$ cat src/rtl/button_event_pkg.sv
// Shared types, default timing constants and a parameter helper for the
// button_event block and its timers.
package button_event_pkg;

    typedef enum logic [1:0] {
        IDLE,
        SHORT,
        LONG
    } btnState_t;

    localparam int DEFAULT_LONG_PRESS_CYCLES = 50_000_000;
    localparam int DEFAULT_REPEAT_CYCLES     = 10_000_000;
    localparam int DEFAULT_COUNT_WIDTH       = 8;

    function automatic bit checkPositive(input int value, input int min_value);
        return value >= min_value;
    endfunction

endpackage

$ cat src/rtl/event_timer.sv
// Free-running cycle timer with synchronous clear and enable; flags the last
// count of each MAX-cycle period and wraps back to zero on its own.
module event_timer #(
    parameter int MAX = 2
) (
    input  logic clk,
    input  logic reset,
    input  logic clr,
    input  logic en,
    output logic tc
);

    localparam int W = (MAX > 1) ? $clog2(MAX) : 1;

    logic [W-1:0] count;

    assign tc = (count == W'(MAX - 1));

    // NOTE: sequential state uses non-blocking assignments so every register
    // samples pre-edge values, independent of process evaluation order.
    always_ff @(posedge clk or negedge reset) begin
        if (!reset) begin
            count <= '0;
        end else if (clr) begin
            count <= '0;
        end else if (en) begin
            count <= tc ? '0 : count + W'(1);
        end
    end

endmodule

$ cat src/rtl/button_event.sv
// Turns the debounced button level into registered press/release/long-press/
// repeat events and keeps a wrapping press counter.
module button_event
    import button_event_pkg::*;
#(
    parameter int LONG_PRESS_CYCLES = DEFAULT_LONG_PRESS_CYCLES,
    parameter int REPEAT_CYCLES     = DEFAULT_REPEAT_CYCLES,
    parameter int COUNT_WIDTH       = DEFAULT_COUNT_WIDTH
) (
    input  logic                   clk,
    input  logic                   reset,
    input  logic                   debounced,
    input  logic                   repeatEn,
    input  logic                   clrCount,
    output logic                   pressPulse,
    output logic                   releasePulse,
    output logic                   longPress,
    output logic                   repeatPulse,
    output logic [COUNT_WIDTH-1:0] pressCount
);

    if (!checkPositive(LONG_PRESS_CYCLES, 2) || !checkPositive(REPEAT_CYCLES, 2)) begin : g_param_check
        $error("button_event: LONG_PRESS_CYCLES and REPEAT_CYCLES must both be >= 2");
    end

    btnState_t state, state_next;

    logic long_tc;
    logic repeat_tc;
    logic press_next;
    logic release_next;
    logic long_next;
    logic repeat_next;
    logic [COUNT_WIDTH-1:0] count_next;

    // The long timer only runs in SHORT, so it is always zero on the press edge.
    event_timer #(.MAX(LONG_PRESS_CYCLES)) u_long_timer (
        .clk   (clk),
        .reset (reset),
        .clr   (state != SHORT),
        .en    (state == SHORT),
        .tc    (long_tc)
    );

    event_timer #(.MAX(REPEAT_CYCLES)) u_repeat_timer (
        .clk   (clk),
        .reset (reset),
        .clr   ((state != LONG) || !repeatEn),
        .en    ((state == LONG) && repeatEn),
        .tc    (repeat_tc)
    );

    // NOTE: every signal driven here gets a default first, so no path can
    // leave it unassigned and infer a latch.
    always_comb begin
        state_next   = state;
        press_next   = 1'b0;
        release_next = 1'b0;
        repeat_next  = 1'b0;

        case (state)
            IDLE: begin
                if (debounced) begin
                    state_next = SHORT;
                    press_next = 1'b1;
                end
            end
            SHORT: begin
                if (!debounced) begin
                    state_next   = IDLE;
                    release_next = 1'b1;
                end else if (long_tc) begin
                    state_next = LONG;
                end
            end
            LONG: begin
                if (!debounced) begin
                    state_next   = IDLE;
                    release_next = 1'b1;
                end else if (repeatEn && repeat_tc) begin
                    repeat_next = 1'b1;
                end
            end
            default: state_next = IDLE;
        endcase

        long_next = (state_next == LONG);

        if (clrCount) begin
            count_next = press_next ? COUNT_WIDTH'(1) : '0;
        end else if (press_next) begin
            count_next = pressCount + COUNT_WIDTH'(1);
        end else begin
            count_next = pressCount;
        end
    end

    always_ff @(posedge clk or negedge reset) begin
        if (!reset) begin
            state        <= IDLE;
            pressPulse   <= 1'b0;
            releasePulse <= 1'b0;
            longPress    <= 1'b0;
            repeatPulse  <= 1'b0;
            pressCount   <= '0;
        end else begin
            state        <= state_next;
            pressPulse   <= press_next;
            releasePulse <= release_next;
            longPress    <= long_next;
            repeatPulse  <= repeat_next;
            pressCount   <= count_next;
        end
    end

endmodule

$ cat config.mk
export PLATFORM = asap7
export DESIGN_NAME = button_event
export DESIGN_NICKNAME = d
export VERILOG_FILES = /design/src/rtl/button_event_pkg.sv /design/src/rtl/event_timer.sv /design/src/rtl/button_event.sv
export SDC_FILE = /design/constraint.sdc
export NUM_CORES = 1
export LEC_CHECK = 0
export BUFFER_PORTS_ARGS = -buffer_cell BUFx2_ASAP7_75t_R
export CAP_MARGIN = 20
export CORE_MARGIN = 0.5
export CORE_UTILIZATION = 35
export CORNER = TC
export DETAILED_ROUTE_END_ITERATION = 8
export SYNTH_ARGS = -nofsm -noshare
export SYNTH_HDL_FRONTEND = slang
export SYNTH_HIERARCHICAL = 1
export SYNTH_MINIMUM_KEEP_SIZE = 0
export SYNTH_SLANG_ARGS = --single-unit
$ cat constraint.sdc
# times in ps, capacitances in fF
create_clock -name clk -period 600 [get_ports clk]
set_input_delay 60 -clock clk [delete_from_list [all_inputs] [get_ports clk]]
set_output_delay 60 -clock clk [all_outputs]
set_load 1 [all_outputs]
==> impl_metrics.env, run 1 <==
export IMPL_synth_top_area_share_pct=47.5
export IMPL_slowest_stage="DFFASRHQNx1"
export IMPL_critPathTopFamily="simple AND/OR/NAND/NOR gates"
export IMPL_dpl_hpwl_um=581
export IMPL_final_nets=416
export IMPL_setup_viol=0
export IMPL_die_area_um2=169
export IMPL_layout_drive_gt1_share_pct=26.4
export IMPL_cts_buffer_depth=2
export IMPL_hold_buffers=0
export IMPL_seq_area_frac_synth_pct=47.5
export IMPL_yosysWarnings=34
export IMPL_start_util_pct=35.5
export IMPL_irDropWorstVdd_mv=0.870
export IMPL_yosysUniqueCellTypes=30
export IMPL_worstSetupStartpoint="longPress$_DFF_PN0_"
export IMPL_r2r_end="u_repeat_timer/count[11]$_DFFE_PN0P_"
export IMPL_first_iter_violations=70
export IMPL_grt_pass1_vias=3006
export IMPL_wl_m2_um=339
export IMPL_crit_arrival_ps=436
export IMPL_timing_hold_violations_final=0
export IMPL_vias=3273
export IMPL_cts_resized_gates=0
export IMPL_wl_m3_um=417
export IMPL_endpoint_kind="register"
export IMPL_start_kind="register"
export IMPL_clk_insertion_delay_late_ps=62
export IMPL_wl_per_cell_um=1.63
export IMPL_cp_max_fo=8
export IMPL_syn_inst=332
export IMPL_ant_nets=0
export IMPL_clkTransAtPathRegs_ps=22
export IMPL_port_buffers=16
export IMPL_synthFlopType="DFFASRHQNx1"
export IMPL_htreeDepth=3
export IMPL_vias_per_cell=6.49
export IMPL_cts_made_buffers=9
export IMPL_r2r_start="longPress$_DFF_PN0_"
export IMPL_relSlewSlack_pct=38.3
export IMPL_die_width_um=13.0
export IMPL_die_height_um=13.0
export IMPL_postCtsSetupBuffers=0
export IMPL_ios=17
export IMPL_powerDensity_nw_per_um2=2980
export IMPL_firstDrtPassIters=3
export IMPL_post_synth_top_count_cell="DFFASRHQNx1"
export IMPL_ys_seq_elements=63
export IMPL_max_stage_delay_ps=77
export IMPL_post_route_period_util_pct=65.1
export IMPL_fin_skew_ps=4.03
export IMPL_drc=0
export IMPL_drv_slew=0
export IMPL_syn2layout_area_growth_pct=14.7
export IMPL_r2r_cells=8
export IMPL_async_flop_share_pct=100
export IMPL_hold_class="in2reg"
export IMPL_status="finished, final reports clean"
export IMPL_syn_avg_cell_area_um2=0.152
export IMPL_path_cells="INVx1, AND3x1, INVx1, NOR2x1, OR3x1, OR4x1, XOR2x2, AND2x2"
export IMPL_row_count=44
export IMPL_cts_tree="built"
export IMPL_tightest_slew_ps=197
export IMPL_regToRegSetupSlack_ps=209
export IMPL_clock_sinks=63
export IMPL_crit_end="u_repeat_timer/count[11]$_DFFE_PN0P_"
export IMPL_synth_area_um2=50.3
export IMPL_worst_path_stages=8
export IMPL_fmax_ghz=2.56
export IMPL_grt_ovfl_total=0
export IMPL_cts_root_buf="BUFx4"
export IMPL_maxCapViolations=0
export IMPL_grt_pass1_wl_um=1370
export IMPL_path_buf_inv=2
export IMPL_route_m4_wl_um=47
export IMPL_core_um2=142
export IMPL_p_leak_uw=0.0398
export IMPL_netlist_top_cells_count="DFFASRHQNx1, OR3x1, INVx1, OR4x1, AND3x1"
export IMPL_grt_usage_pct=6.32
export IMPL_yosysTopAreaCell="DFFASRHQNx1"
export IMPL_crit_top_cell="INVx1"
export IMPL_drt_total_wl_um=819
export IMPL_path_class="reg2reg"
export IMPL_grt_max_degree=64
export IMPL_crit_required_ps=645
export IMPL_antenna_cells=0
export IMPL_synth_area_leaders="DFFASRHQNx1, XOR2x2, OR4x1, OR3x1, AND3x1"
export IMPL_rsz0062_at_grt="no"
export IMPL_design_area_um2=57.7
export IMPL_place_gp_congestion=0.528
export IMPL_postPlaceCellArea_um2=56.0
export IMPL_finalSetupTns_ps=0
export IMPL_fin_crit_ps=391
[layout make-up]
| class | instances | area (µm²) |
|---|---|---|
| tie cells | 63 | 2.76 |
| fillers | 702 | 84.1 |
| flip-flops and latches | 63 | 23.9 |
| clock buffers | 12 | 1.34 |
| repair buffers | 17 | 1.25 |
| well taps | 88 | 2.57 |
| clock inverters | 4 | 0.350 |
| inverters | 28 | 1.22 |
| multi-input cells | 229 | 24.3 |
[logic make-up after synthesis]
logic type                share of synthesized area (%)
and+or+nand+nor                                    34.2
DFF                                                47.5
buffers and inverters                              3.91
xor gates and xnor gates                           8.99
AOI/OAI and AO/OA                                  5.13
other                                             0.261
[registers in the layout, summed over array words and instances, names as in the netlist]
name	count
state	1
repeatPulse	1
u_repeat_timer/count	24
pressPulse	1
longPress	1
releasePulse	1
pressCount	8
u_long_timer/count	26
[layout by cell type, fill, tap and decap left out, types with 9 or more instances in the layout]
master        n
BUFx2        17
INVx1        28
OR3x1        31
XOR2x2       20
OR5x1        15
BUFx4         9
DFFASRHQNx1  63
AND2x2       19
OR4x1        28
OR2x2        11
NAND2x1      19
TIEHIx1      63
AND3x1       26
OAI21x1      14
[how the worst min path moves through the flow]
stage	from	end	depth (start not counted)
final	debounced	repeatPulse$_DFF_PN0_	2
after global routing	debounced	repeatPulse$_DFF_PN0_	2
after CTS	debounced	repeatPulse$_DFF_PN0_	2
after detailed placement	u_repeat_timer/count[4]$_DFFE_PN0P_	u_repeat_timer/count[4]$_DFFE_PN0P_	2
after global placement	u_repeat_timer/count[4]$_DFFE_PN0P_	u_repeat_timer/count[4]$_DFFE_PN0P_	2
after floorplan	reset	longPress$_DFF_PN0_	0
[layer usage]
| metal | global-route usage [%] | vias up | part of all wire (%) |
|---|---|---|---|
| M7 | 0 | - | 0 |
| M6 | 0 | 0 | 0 |
| M5 | 1.79 | 0 | 2.0 |
| M4 | 2.05 | 23 | 5.7 |
| M3 | 12.7 | 118 | 51 |
| M2 | 14.3 | 1877 | 41 |
| M1 | - | 1255 | - |
[through the flow]
stage	setup slack (ps)	hold slack, ps	util, %	power, µW	instances
after CTS	210	16.3	40.7	174	504
after global routing	195	16.1	40.7	178	504
after detailed placement	215	73.5	39.5	84.7	488
final	209	18.6	40.7	172	504
after global placement	222	72.4	39.5	84.7	488
after floorplan	254	38.8	-	80.6	392
[report_power, final]
part	total (µW)	internal, µW	switching, µW
registers	71.1	69.8	1.33
logic	11.4	2.76	8.65
clock network	89.7	42.8	46.8
total	172	115	56.8
(Power assumes the default switching activity.)
==> inputs of run 2 (changes only) <==
Settings changed: ABC_AREA set to 1.
Clock period 600 ps to 320 ps, I/O delays scaled along.
==> impl_metrics.env, run 2 <==
export IMPL_top_register="u_long_timer/count"
export IMPL_grt_max_degree=36
export IMPL_hold_buffers=4
export IMPL_layout_cells_most_common_list="NOR2x1, INVx1, DFFASRHQNx1, TIEHIx1, NAND2x1"
export IMPL_fin_crit_ps=298
export IMPL_powerDensity_nw_per_um2=4420
export IMPL_grt_pass1_wl_um=1980
export IMPL_p_leak_uw=0.0501
export IMPL_vias=4409
export IMPL_netlist_top_cells_count="NOR2x1, INVx1, DFFASRHQNx1, NAND2x1, NAND3x1"
export IMPL_cp_max_fo=10
export IMPL_syn_inst=511
export IMPL_yosysUniqueCellTypes=36
export IMPL_start_kind="register"
export IMPL_irDropWorstVdd_mv=1.29
export IMPL_synthFlopType="DFFASRHQNx1"
export IMPL_post_route_period_util_pct=93.2
export IMPL_antenna_cells=0
export IMPL_finalSetupTns_ps=0
export IMPL_postCtsSetupBuffers=0
export IMPL_cts_buffer_depth=2
export IMPL_rsz0062_at_grt="no"
export IMPL_fmax_ghz=3.35
export IMPL_maxCapViolations=0
export IMPL_dpl_hpwl_um=962
export IMPL_synth_top_area_share_pct=34.7
export IMPL_status="finished, final reports clean"
export IMPL_row_count=51
export IMPL_ios=17
export IMPL_cts_resized_gates=0
export IMPL_path_class="reg2reg"
export IMPL_wl_per_cell_um=1.71
export IMPL_async_flop_share_pct=100
export IMPL_yosysWarnings=34
export IMPL_firstDrtPassIters=3
export IMPL_htreeDepth=3
export IMPL_grt_ovfl_total=0
export IMPL_final_nets=608
export IMPL_tightest_slew_ps=145
export IMPL_regToRegSetupSlack_ps=22
export IMPL_seq_area_frac_synth_pct=34.7
export IMPL_vias_per_cell=6.21
export IMPL_setup_viol=0
export IMPL_design_area_um2=77.7
export IMPL_cts_root_buf="BUFx4"
export IMPL_crit_arrival_ps=344
export IMPL_fin_skew_ps=4.94
export IMPL_syn2layout_area_growth_pct=12.8
export IMPL_start_util_pct=35.8
export IMPL_cts_made_buffers=9
export IMPL_ys_seq_elements=63
export IMPL_drc=0
export IMPL_first_iter_violations=59
export IMPL_hold_class="in2reg"
export IMPL_die_width_um=15.0
export IMPL_clk_insertion_delay_late_ps=64
export IMPL_yosysTopAreaCell="DFFASRHQNx1"
export IMPL_postPlaceCellArea_um2=75.6
export IMPL_cts_tree="built"
export IMPL_synth_area_um2=68.9
export IMPL_drv_slew=0
export IMPL_endpoint_kind="register"
export IMPL_clkTransAtPathRegs_ps=25
export IMPL_largest_reg_flops=26
export IMPL_reg_top3="u_long_timer/count: 26 flops, u_repeat_timer/count: 24 flops, pressCount: 8 flops"
export IMPL_layout_drive_gt1_share_pct=23.4
export IMPL_fillers=934
export IMPL_die_area_um2=226
export IMPL_core_um2=193
export IMPL_post_synth_top_count_cell="NOR2x1"
export IMPL_port_buffers=16
export IMPL_place_gp_congestion=0.566
export IMPL_grt_usage_pct=6.94
export IMPL_final_common_cell="NOR2x1"
export IMPL_clock_sinks=63
export IMPL_relSlewSlack_pct=54.7
export IMPL_drt_total_wl_um=1220
export IMPL_die_height_um=15.0
export IMPL_ant_nets=0
export IMPL_timing_hold_violations_final=0
export IMPL_synth_area_leaders="DFFASRHQNx1, NOR2x1, NAND2x1, NAND3x1, NOR3x1"
export IMPL_crit_required_ps=366
export IMPL_syn_avg_cell_area_um2=0.135
export IMPL_grt_pass1_vias=4095
-- run 2: cell types whose count changed in the layout (fill, tap and decap cells not counted), moves of 17 or more --
cell,change
AOI21x1,+17
OR3x1,-27
NOR2x2,+24
NOR2x1,+70
OR4x1,-27
NOR3x1,+22
NAND3x1,+24
INVx1,+40
NAND2x1,+41
-- run 2: per-layer routing --
layer	routed length [µm]	share of wire (%)	vias to the layer above	track usage [%]
M1	-	-	1727	-
M2	528	43	2509	17.0
M3	598	49	156	13.4
M4	67	5.5	17	1.55
M5	21	1.7	0	2.12
M6	0	0	0	0
M7	0	0	-	0
-- run 2: report_power, final --
part	total, µW	internal, µW	switching [µW]
registers	133	131	2.26
clock network	181	82.7	98.0
logic	29.4	8.21	21.2
total	343	222	121
-- run 2: path summary, 6_finish.rpt --
| check | startpoint | depth (start not counted) | end |
|---|---|---|---|
| max | longPress$_DFF_PN0_ | 9 | u_long_timer/count[23]$_DFFE_PN0P_ |
| min | clrCount | 4 | pressCount[4]$_DFFE_PN0P_ |
| max reg2reg | longPress$_DFF_PN0_ | 9 | u_long_timer/count[23]$_DFFE_PN0P_ |
| min reg2reg | u_long_timer/count[1]$_DFFE_PN0P_ | 2 | u_long_timer/count[1]$_DFFE_PN0P_ |
| max in group asynchronous | reset | 4 | u_repeat_timer/count[17]$_DFFE_PN0P_ |
| min in group asynchronous | reset | 3 | u_repeat_timer/count[7]$_DFFE_PN0P_ |
-- run 2: logic make-up after synthesis --
kind of cell              after synthesis  share of synthesized area [%]
buffers and inverters                  90                           7.15
xor gates and xnor gates               11                           2.60
DFF                                    63                           34.7
and+or+nand+nor                       283                           45.2
AOI/OAI and AO/OA                      61                           10.2
other                                   3                          0.190
-- run 2: through the flow --
stage / hold slack (ps) / instances / power (µW) / worst slack, ps / utilization, %
floorplan: 10.8 / 571 / 156 / 7.51 / -
global placement: 54.4 / 689 / 166 / 25.0 / 39.3
detailed placement: 55.7 / 689 / 166 / 21.4 / 39.3
CTS: 0.112 / 709 / 347 / 23.0 / 40.3
global route: 2.25 / 710 / 358 / 8.03 / 40.4
finish: 7.42 / 710 / 343 / 21.9 / 40.4
-- run 2: area by class of cell --
cell class	count	area, µm²	area share, %
inverters	78	3.65	4.69
flip-flops and latches	63	23.9	30.7
clock buffers	11	1.30	1.67
clock inverters	5	0.481	0.619
multi-input cells	355	40.0	51.5
repair buffers	33	2.70	3.47
tie cells	63	2.76	3.54
well taps	102	2.97	3.83
-- run 2: critical path: stages, from the launching register on --
cell and delay (ps):
DFFASRHQNx1 66, INVx2 19, NOR2x2 22, INVx2 21
NOR2x2 27, NOR2x2 23, NAND2x1 22, OAI21x1 22
BUFx6f 31, NOR3x1 18
==> inputs of run 3 (changes only) <==
Settings changed: GPL_TIMING_DRIVEN set to 0.
Clock period 320 ps to 370 ps, I/O delays scaled along.
==> impl_metrics.env, run 3 (synthesized netlist as in run 2, its figures left out) <==
export IMPL_fin_util_pct=40.4
export IMPL_grt_usage_pct=6.84
export IMPL_grt_pass1_vias=4125
export IMPL_clkTransAtPathRegs_ps=24
export IMPL_fillers=946
export IMPL_cts_made_buffers=9
export IMPL_fin_crit_ps=346
export IMPL_cts_tree="built"
export IMPL_firstDrtPassIters=3
export IMPL_fin_skew_ps=5.69
export IMPL_crit_arrival_ps=391
export IMPL_grt_max_degree=64
export IMPL_first_iter_violations=66
export IMPL_grt_pass1_wl_um=1980
export IMPL_drt_total_wl_um=1200
export IMPL_drc=0
export IMPL_cts_buffer_depth=2
export IMPL_crit_required_ps=415
export IMPL_port_buffers=16
export IMPL_reg_top3="u_long_timer/count: 26 flops, u_repeat_timer/count: 24 flops, pressCount: 8 flops"
export IMPL_fmax_ghz=2.89
export IMPL_rsz0062_at_grt="no"
export IMPL_top_register="u_long_timer/count"
export IMPL_die_area_um2=226
export IMPL_p_leak_uw=0.0510
export IMPL_vias=4352
export IMPL_htreeDepth=3
export IMPL_slowest_stage="DFFASRHQNx1"
export IMPL_path_buf_inv=3
export IMPL_relSlewSlack_pct=12.0
export IMPL_dpl_hpwl_um=916
export IMPL_powerDensity_nw_per_um2=3790
export IMPL_max_stage_delay_ps=83
export IMPL_final_nets=607
export IMPL_place_gp_congestion=0.559
export IMPL_layout_drive_gt1_share_pct=23.1
export IMPL_syn2layout_area_growth_pct=13.0
export IMPL_antenna_cells=0
export IMPL_hold_ws_ps=6.66
export IMPL_endpoint_kind="register"
export IMPL_wl_per_cell_um=1.70
export IMPL_clk_insertion_delay_late_ps=64
export IMPL_cp_max_fo=10
export IMPL_timing_hold_violations_final=0
export IMPL_die_width_um=15.0
export IMPL_post_route_period_util_pct=93.6
export IMPL_critPathTopFamily="simple AND/OR/NAND/NOR gates"
export IMPL_setup_viol=0
export IMPL_cts_root_buf="BUFx4"
export IMPL_vias_per_cell=6.14
export IMPL_hold_class="in2reg"
export IMPL_path_class="reg2reg"
export IMPL_ant_nets=0
export IMPL_final_common_cell="NOR2x1"
export IMPL_drv_slew=0
export IMPL_status="finished, final reports clean"
export IMPL_core_um2=193
export IMPL_maxCapViolations=0
export IMPL_tightest_slew_ps=282
export IMPL_ios=17
export IMPL_irDropWorstVdd_mv=1.51
export IMPL_start_kind="register"
export IMPL_clock_sinks=63
export IMPL_path_cells="INVx2, NOR2x1, INVx2, NOR2x2, NOR2x2, NAND2x1, OAI21x1, BUFx6f, AOI21x1"
export IMPL_die_height_um=15.0
export IMPL_start_util_pct=35.8
export IMPL_row_count=51
export IMPL_grt_ovfl_total=0
export IMPL_layout_cells_most_common_list="NOR2x1, INVx1, DFFASRHQNx1, TIEHIx1, NAND2x1"
export IMPL_largest_reg_flops=26
[run 3: cell types whose count changed in the layout (fill, tap and decap cells not counted)]
cell,change
BUFx4f,+2
NOR2x1,+1
INVx3,-1
BUFx6f,+3
NOR2x2,-1
INVx5,-1
BUFx3,-6
INVx4,+2
[run 3: metal layers]
| layer | wire, µm | track usage (%) | vias up | part of all wire [%] |
|---|---|---|---|---|
| M5 | 18 | 1.65 | 0 | 1.5 |
| M2 | 515 | 16.2 | 2491 | 43 |
| M3 | 620 | 14.0 | 117 | 52 |
| M7 | 0 | 0 | - | 0 |
| M1 | - | - | 1724 | - |
| M6 | 0 | 0 | 0 | 0 |
| M4 | 48 | 1.52 | 20 | 4.0 |
[run 3: area by class of cell]
class                   instances  area (µm²)  share of cell area [%]
well taps                     102        2.97                    3.82
tie cells                      63        2.76                    3.54
inverters                      78        3.65                    4.68
clock buffers                  11        1.30                    1.67
repair buffers                 20        1.55                    1.99
multi-input cells             355        39.9                    51.3
plain buffers                  12        1.30                    1.67
clock inverters                 5       0.481                   0.618
flip-flops and latches         63        23.9                    30.7
[run 3: final timing paths]
check                      depth (start not counted)                             endpoint  slack, ps                                 from
max reg2reg                                        9   u_long_timer/count[22]$_DFFE_PN0P_         24                  longPress$_DFF_PN0_
max in group asynchronous                          1   u_long_timer/count[10]$_DFFE_PN0P_        286                                reset
min                                                3            pressCount[3]$_DFFE_PN0P_          7                             clrCount
min reg2reg                                        2  u_repeat_timer/count[8]$_DFFE_PN0P_         73  u_repeat_timer/count[8]$_DFFE_PN0P_
max                                                9   u_long_timer/count[22]$_DFFE_PN0P_         24                  longPress$_DFF_PN0_
min in group asynchronous                          1  u_repeat_timer/count[7]$_DFFE_PN0P_         27                                reset
[run 3: tightest hold or removal path, delay by kind of cell]
kind	cells	cell delay, ps
buf+inv	2	35
compound gates	1	13
[run 3: report_power, final]
group | internal [µW] | switching, µW | leakage, µW
Sequential | 113 | 2.18 | 0.00896
Clock | 71.3 | 84.2 | 0.00221
Combinational | 6.34 | 18.0 | 0.0398
Total | 191 | 104 | 0.0510
[run 3: timing repair]
item	CTS	global route
hold endpoints to repair	4	0
pin swaps	1	0
setup buffers	2	0
resized for setup	0	1
setup endpoints to repair	10	9
hold buffers	2	0
[run 3: per-stage QoR]
step	total power (µW)	worst slack (ps)	TNS [ps]	cells	instance area (µm²)
5_1_grt	307	8.00	0	709	77.8
3_3_place_gp	142	-15.6	-98.2	689	75.7
2_1_floorplan	135	35.8	0	571	71.5
4_1_cts	299	7.59	0	709	77.8
6_report	295	23.8	0	709	77.8
3_5_place_dp	143	-16.3	-112	689	75.7
